===== config.mk =====
export PLATFORM = ihp-sg13g2
export DESIGN_NAME = ins_analyser_decode
export DESIGN_NICKNAME = d
export VERILOG_FILES = /design/src/rtl/cpu_isa_pkg.sv /design/src/rtl/ins_analyser_decode.sv
export SDC_FILE = /design/constraint.sdc
export NUM_CORES = 1
export LEC_CHECK = 0
export BUFFER_PORTS_ARGS = -buffer_cell sg13g2_buf_2
export CAP_MARGIN = 20
export CORE_AREA = 18 18 81 84
export CTS_CLUSTER_DIAMETER = 100
export DETAILED_ROUTE_END_ITERATION = 6
export DIE_AREA = 0 0 99 102
export PLACE_DENSITY = 0.73
export REMOVE_ABC_BUFFERS = 1
export SLEW_MARGIN = 0
export SYNTH_ARGS = -nofsm -noshare
export SYNTH_HDL_FRONTEND = slang
export SYNTH_SLANG_ARGS = --single-unit

===== constraint.sdc =====
create_clock -name clk -period 0.8 [get_ports clk]
set_input_delay 0.16 -clock clk [delete_from_list [all_inputs] [get_ports clk]]
set_output_delay 0.16 -clock clk [all_outputs]
set_load 0.1 [all_outputs]

===== src/rtl/cpu_isa_pkg.sv =====
// Shared ISA definitions: opcode constants, instruction field positions,
// the registered decode record and the opcode classification function.
package cpu_isa_pkg;

    localparam logic [5:0] OP_RTYPE = 6'h00;
    localparam logic [5:0] OP_J     = 6'h02;
    localparam logic [5:0] OP_JAL   = 6'h03;
    localparam logic [5:0] OP_BEQ   = 6'h04;
    localparam logic [5:0] OP_BNE   = 6'h05;
    localparam logic [5:0] OP_BLEZ  = 6'h06;
    localparam logic [5:0] OP_BGTZ  = 6'h07;
    localparam logic [5:0] OP_ADDI  = 6'h08;
    localparam logic [5:0] OP_ADDIU = 6'h09;
    localparam logic [5:0] OP_SLTI  = 6'h0A;
    localparam logic [5:0] OP_SLTIU = 6'h0B;
    localparam logic [5:0] OP_ANDI  = 6'h0C;
    localparam logic [5:0] OP_ORI   = 6'h0D;
    localparam logic [5:0] OP_XORI  = 6'h0E;
    localparam logic [5:0] OP_LUI   = 6'h0F;
    localparam logic [5:0] OP_LB    = 6'h20;
    localparam logic [5:0] OP_LH    = 6'h21;
    localparam logic [5:0] OP_LW    = 6'h23;
    localparam logic [5:0] OP_LBU   = 6'h24;
    localparam logic [5:0] OP_LHU   = 6'h25;
    localparam logic [5:0] OP_SB    = 6'h28;
    localparam logic [5:0] OP_SH    = 6'h29;
    localparam logic [5:0] OP_SW    = 6'h2B;

    localparam int OPCODE_MSB = 31;
    localparam int OPCODE_LSB = 26;
    localparam int RS_MSB     = 25;
    localparam int RS_LSB     = 21;
    localparam int RT_MSB     = 20;
    localparam int RT_LSB     = 16;

    typedef struct packed {
        logic [5:0] opcode;
        logic [4:0] rs;
        logic [4:0] rt;
        logic       is_branch;
        logic       is_load;
        logic       is_store;
        logic       is_alu_r;
        logic       is_alu_imm;
    } dec_t;

    // Fields are always extracted; the classes are mutually exclusive by
    // construction, since each opcode lands in at most one case arm.
    function automatic dec_t classify(input logic [31:0] ir);
        dec_t d;
        d            = '0;
        d.opcode     = ir[OPCODE_MSB:OPCODE_LSB];
        d.rs         = ir[RS_MSB:RS_LSB];
        d.rt         = ir[RT_MSB:RT_LSB];
        case (d.opcode)
            OP_RTYPE:                          d.is_alu_r   = (ir != 32'h0);
            OP_BEQ, OP_BNE, OP_BLEZ, OP_BGTZ:  d.is_branch  = 1'b1;
            OP_ADDI, OP_ADDIU, OP_SLTI, OP_SLTIU,
            OP_ANDI, OP_ORI, OP_XORI, OP_LUI:  d.is_alu_imm = 1'b1;
            OP_LB, OP_LH, OP_LW, OP_LBU, OP_LHU: d.is_load  = 1'b1;
            OP_SB, OP_SH, OP_SW:               d.is_store   = 1'b1;
            default:                           ;
        endcase
        return d;
    endfunction

endpackage


===== src/rtl/ins_analyser_decode.sv =====
// Instruction pre-decoder: registered opcode/rs/rt fields and one-hot-or-zero class flags.
// Latency: one cycle (IR at edge N decoded during cycle N+1).
// Backpressure: none; a new IR is accepted every cycle.
module ins_analyser_decode
    import cpu_isa_pkg::*;
(
    input  logic        clk,
    input  logic        rst,
    input  logic [31:0] IR,
    output logic [5:0]  opcode,
    output logic [4:0]  rs,
    output logic [4:0]  rt,
    output logic        isBranch,
    output logic        isLoad,
    output logic        isStore,
    output logic        isALUR,
    output logic        isALUImm
);

    dec_t dec_d;
    dec_t dec_q;

    always_comb begin
        dec_d = classify(IR);
        assert ($onehot0({dec_d.is_branch, dec_d.is_load, dec_d.is_store,
                          dec_d.is_alu_r, dec_d.is_alu_imm}))
            else $error("decode class flags not mutually exclusive");
    end

    // Reset forces a NOP decode regardless of IR.
    always_ff @(posedge clk) begin
        if (rst) begin
            dec_q <= '0;
        end else begin
            dec_q <= dec_d;
        end
    end

    assign opcode   = dec_q.opcode;
    assign rs       = dec_q.rs;
    assign rt       = dec_q.rt;
    assign isBranch = dec_q.is_branch;
    assign isLoad   = dec_q.is_load;
    assign isStore  = dec_q.is_store;
    assign isALUR   = dec_q.is_alu_r;
    assign isALUImm = dec_q.is_alu_imm;

endmodule


# == Word-level counts from Yosys, hierarchy flattened ==
# Index checks and enable logic that the tools add are counted.
# classes
bitwise,1
eq_ne,20
n_mux,4
reduce_logical,7
# ops
op,n
6-bit by 4-bit equality test with 1-bit output (second input constant),8
6-bit equality test (second input constant),8
32-bit nonzero test,1
6-bit by 3-bit equality test with 1-bit output (second input constant),4
8-bit OR reduction,1
6-bit logical NOT,1
5-bit OR reduction,1
1-bit two-way mux,4
4-bit OR reduction,1
3-bit OR reduction,1
2-bit OR reduction,1
1-bit inverter,1
# word_totals
input_bits,34
reg_bits,21
elab_cells,40

# == Longest topological paths before layout ==
# Gate-level depths: netlist of run 1.
# depth
ltp_word,3
ltp_mapped,4
ltp_nobuf,3

# == Worst setup path before layout of run 1 ==
# OpenSTA, ideal clock, no wires.
# synth_timing
path_kind,input -> register
startpoint,input port IR[2]
endpoint,"register dec_q, in the netlist isALUR"
path_slack_ps,175
arrival_ps,503
setup_ps,122
n_path_buf,0
stages,3
required_ps,678
cell_sequence,nor4_2 and4_1 a21oi_2
# synth_between
elab_chain_cells,1
# synth_lines
element,line_no,rtl
from (decl),ins_analyser_decode.sv:9,"input logic [31:0] IR,"
32-bit nonzero test,cpu_isa_pkg.sv:56,OP_RTYPE: d.is_alu_r = (ir != 32'h0);
to (signal assigned),ins_analyser_decode.sv:33,dec_q <= '0;
to (signal assigned),ins_analyser_decode.sv:35,dec_q <= dec_d;
to (decl),ins_analyser_decode.sv:21,dec_t dec_q;
# Every way passes these cells.
# A chain may end at the register's enable or synchronous reset.

# == Worst setup path after layout of run 1 ==
# layout_timing
startpoint,"register dec_q, in the netlist rs[3]"
endpoint,output port rs[3]
# layout_lines
element,line_no,rtl
to (decl),ins_analyser_decode.sv:11,"output logic [4:0] rs,"
# No word-level cell between the ends.

==> results of run 1 <==
## cells in the mapped netlist (all sizes together)
cell    count
nand2b      3
dfrbpq     21
and4        1
and3        1
nor4        9
a21oi       1
nor3        2
and2        2
nand2       1
nor2b      16
buf         2
nor2        1
inv         1
tiehi       1
## registers in the layout, indices dropped and copies added (netlist names)
signal    count
opcode        6
rs            5
rt            5
isALUImm      1
isALUR        1
isBranch      1
isLoad        1
isStore       1
## per-stage QoR
step	util (%)	power [W]	std cells	hold slack, ps
after global routing	55.1	0.00220	145	90.7
after CTS	54.4	0.00213	145	113
after detailed placement	52.9	0.00180	137	322
after floorplan	-	0.00168	80	213
after global placement	52.9	0.00179	137	308
final	55.1	0.00212	145	121
## layout by cell type (no fill, tap or decap), types with 2 or more instances in the layout
cell | netlist | final
nor3_1 | 2 | 2
buf_4 | 0 | 5
inv_1 | 1 | 4
nor4_2 | 5 | 5
nand2b_1 | 3 | 3
buf_2 | 1 | 56
nor2b_1 | 16 | 16
and2_1 | 2 | 2
dfrbpq_1 | 21 | 21
tiehi | 1 | 21
nor4_1 | 4 | 4
## layer usage
| metal | wire length [um] | up-vias | track usage, % |
|---|---|---|---|
| Metal5 | 0 | - | 0 |
| Metal4 | 16 | 0 | 0 |
| Metal3 | 1620 | 6 | 8.18 |
| Metal2 | 1760 | 263 | 11.2 |
| Metal1 | - | 369 | - |
## report_power, final
group / switching (W) / internal [W]
Clock: 0.000206 / 0.000136
Sequential: 0.00000696 / 0.00145
Combinational: 0.000223 / 0.0000979
Total: 0.000436 / 0.00169
## logic make-up (layout without fill, tap and decap cells)
family                 Yosys count  after routing  share of synthesized area, %
other                            1             21                         0.487
flip-flops                      21             21                          69.0
AND/OR/NAND/NOR                 36             36                          27.0
buffers and inverters            3             66                          2.55
AO/OA/AOI/OAI                    1              1                         0.973
## path summary, 6_finish.rpt
path / endpoint / slack [ps] / depth (start not counted)
hold / removal: rt[0] / 120 / 2
setup / recovery: rs[3] / 50 / 1
## area by class of cell
| type | count | area share [%] |
|---|---|---|
| flip-flops and latches | 21 | 46.6 |
| repair buffers | 57 | 24.6 |
| multi-input cells | 37 | 18.9 |
| tie cells | 21 | 6.90 |
| clock buffers | 5 | 2.05 |
| clock inverters | 3 | 0.740 |
| inverters | 1 | 0.247 |
==> out/summary.txt, run 1 <==
Iter 0 DRT Violations: 39
first-pass GRT wire length: 4.96 mm
Peak supply drop: 4.91 mV
Design Area, Final: 2210 sq um
Core Box Area: 4010 sq um
placed inst area: 2120 sq um
slowest library cell on the worst path: buf_2
die area: 10100 sq um
area delta synth->final: 48.1%
maximum capacitance violations: 0
CP delay by family, top: buffers and inverters
Worst Max-Slew Pin Slew: 220 ps
Post-DRT Antenna Nets: 0
clock root cell: buf_2
count of final hold-check violations: 0
Ant. Diodes: 0
io pins: 55
crit path launch: rs[3]
clock-pin slew on the worst setup and hold paths: 60 ps
Hold Path Class: input port to flop
routed vias/inst: 4.40
Nets: 178
hold_buf cts: 0
CTS tree: done
die height: 102 um
kind of critical path: flop to output port
Yosys top cell area share: 69.0%
Initial Utilization: 37.2%
Max Fclk: 1.33 GHz
CP cell instances: buf_2
minimum clock period: 752 ps
pre-CTS setup slack: 52.4 ps
Warnings, synthesis: 1
GRT Util Overall: 4.79%
GPL Wtd Cong: 0.611
DRC viols: 0
post-cts resize count: 0
share of cells above drive strength 1: 46.2%
Reg area: 1030 sq um
fin worst setup slack: 47.6 ps
num rows: 17
relative slew slack: 91.2%
maximum fanout along the worst path: 1
DIE WIDTH: 99 um
cells after synthesis: 62
CP Data Required Time: 640 ps
worst path arrival time: 590 ps
initial antenna violation count: 0
clk sink count: 21
Pwr per Cell Area: 962 nW/um^2
grt ovf: 0
final wirelength: 3.40 mm
tap cells: 0
Yosys top cell by area: dfrbpq_1
Vias: 638
period utilisation layout: 94.1%
CTS buffer count: 5
max-slew violations: 0
port bufs: 54
post-CTS setup buffers: 0
Worst setup SP type: flop
Multi-input gate area: 417 sq um
Detailed Place HPWL: 2.96 mm
largest net degree at the start of global routing: 8
routed length per instance: 23.4 um
mapped cell area: 1490 sq um
Mean Syn Cell Area: 24.1 sq um
RSZ-0062 raised after global routing: false
max-fanout violation count: 0
Filler cells: 231
Seq/Total Area, Yosys: 69.0%
Yosys cell types: 16
htree depth: 2
HP Start: IR[16]
vias in the first global route: 707
run status: complete, no violations
Initial DRT Pass Iterations: 4
Crit path buffers/inverters: 1
P_leak: 123 nW
setup TNS: 0 ps
Finish-stage setup viols: 0
nature of the critical path endpoint: output port
clock buffer depth: 2
top cells by area, synth: dfrbpq_1, nor2b_1, nor4_2
FF+latch count, synth: 21
Crit path largest cell delay: 220 ps
No activity file was read; power rests on OpenSTA's default activity.
==> run 2, diff against run 1 <==
==> constraint.sdc (replaced) <==
create_clock -name clk -period 0.9 [get_ports clk]
set_input_delay 0.18 -clock clk [delete_from_list [all_inputs] [get_ports clk]]
set_output_delay 0.18 -clock clk [all_outputs]
set_load 0.1 [all_outputs]
==> run 2 against run 1 <==
  * Total power fell by 11%
  * Non-clock buffer count is 1 lower
  * Die area did not move
  * Sequential power shrank 11%
  * Sequential share of layout area is 0.42 points higher
  * Flip-flop and latch count unchanged
  * Worst hold slack better by 20 ps
  * Clock power decreased by 12%
  * Highest routed layer unchanged
  * Count of clock-buffer cells in the layout stayed put
==> out/summary.txt, run 2 (same netlist as run 1, synthesis figures left out) <==
Detailed Place HPWL: 3.00 mm
Vias: 639
max FFs per register: 6
period utilisation layout: 85.9%
pre-CTS setup slack: 102 ps
relative slew slack: 91.2%
grt ovf: 0
Crit path largest cell delay: 210 ps
port bufs: 54
Worst setup SP type: flop
io pins: 55
final wirelength: 3.38 mm
Iter 0 DRT Violations: 30
htree depth: 2
area delta synth->final: 46.7%
max-fanout violation count: 0
clock-pin slew on the worst setup and hold paths: 60 ps
P_leak: 121 nW
CTS buffer count: 5
Initial DRT Pass Iterations: 4
nature of the critical path endpoint: output port
maximum capacitance violations: 0
most common cell after layout, fill and taps aside: buf_2
Peak supply drop: 6.52 mV
GPL Wtd Cong: 0.612
Worst Max-Slew Pin Slew: 220 ps
post-CTS setup buffers: 0
hold_buf cts: 0
Finish-stage setup viols: 0
RSZ-0062 raised after global routing: false
max-slew violations: 0
Filler cells: 253
die area: 10100 sq um
routed vias/inst: 4.44
die height: 102 um
clock buffer depth: 2
Core Box Area: 4010 sq um
Nets: 177
commonest non-fill, non-tap cells in the layout: buf_2, dfrbpq_1, tiehi
setup TNS: 0 ps
fin worst setup slack: 127 ps
Max Fclk: 1.29 GHz
maximum fanout along the worst path: 1
count of final hold-check violations: 0
run status: complete, no violations
Post-DRT Antenna Nets: 0
hold depth: 2
Ant. Diodes: 0
vias in the first global route: 716
CP cell instances: buf_2
Pwr per Cell Area: 859 nW/um^2
Initial Utilization: 37.2%
num rows: 17
Crit path buffers/inverters: 1
minimum clock period: 773 ps
initial antenna violation count: 0
CTS tree: done
GRT Util Overall: 4.86%
HP Start: IR[29]
clock root cell: buf_2
DRC viols: 0
first-pass GRT wire length: 5.03 mm
post-cts resize count: 0
clk sink count: 21
Hold Path End: isLoad
largest net degree at the start of global routing: 8
DIE WIDTH: 99 um
Util after Layout: 54.6%
share of cells above drive strength 1: 46.5%
crit path launch: isALUR
kind of critical path: flop to output port
worst path arrival time: 590 ps
Hold Path Class: input port to flop
CP delay by family, top: buffers and inverters
WP depth: 1
CP Data Required Time: 720 ps
slowest library cell on the worst path: buf_2
tap cells: 0
routed length per instance: 23.5 um
-- run 2: area by class of cell --
class / instances / area [sq um] / area share, %
multi-input cells: 37 / 417 / 19.1
clock inverters: 3 / 16.3 / 0.746
repair buffers: 56 / 523 / 23.9
tie cells: 21 / 152 / 6.97
clock buffers: 5 / 45.4 / 2.07
inverters: 1 / 5.44 / 0.249
flip-flops and latches: 21 / 1030 / 47.0
-- run 2: how the worst max path moves through the flow --
stage,endpoint,slack [ps]
after global routing,isALUR,60
after global placement,isALUR,140
after CTS,isALUR,110
final,isALUR,130
after floorplan,isALUR,260
after detailed placement,isALUR,100
-- run 2: layer usage --
metal   GRT usage (%)  routed length, um  vias up
Metal3           8.14               1590       12
Metal1              -                  -      367
Metal2           11.6               1750      260
Metal5              0                  0        -
Metal4              0                 39        0
-- run 2: power by group --
| group | internal, W | switching, W |
|---|---|---|
| logic | 0.0000851 | 0.000197 |
| clock network | 0.000121 | 0.000179 |
| registers | 0.00129 | 0.00000540 |
| total | 0.00150 | 0.000382 |
-- run 2: through the flow --
stage	hold WS [ps]	total power [W]	instance area, sq um	cells
2_1_floorplan	233	0.00149	1600	80
3_3_place_gp	328	0.00159	2130	136
3_5_place_dp	336	0.00160	2130	136
4_1_cts	133	0.00189	2190	144
5_1_grt	120	0.00195	2190	144
6_report	142	0.00188	2190	144
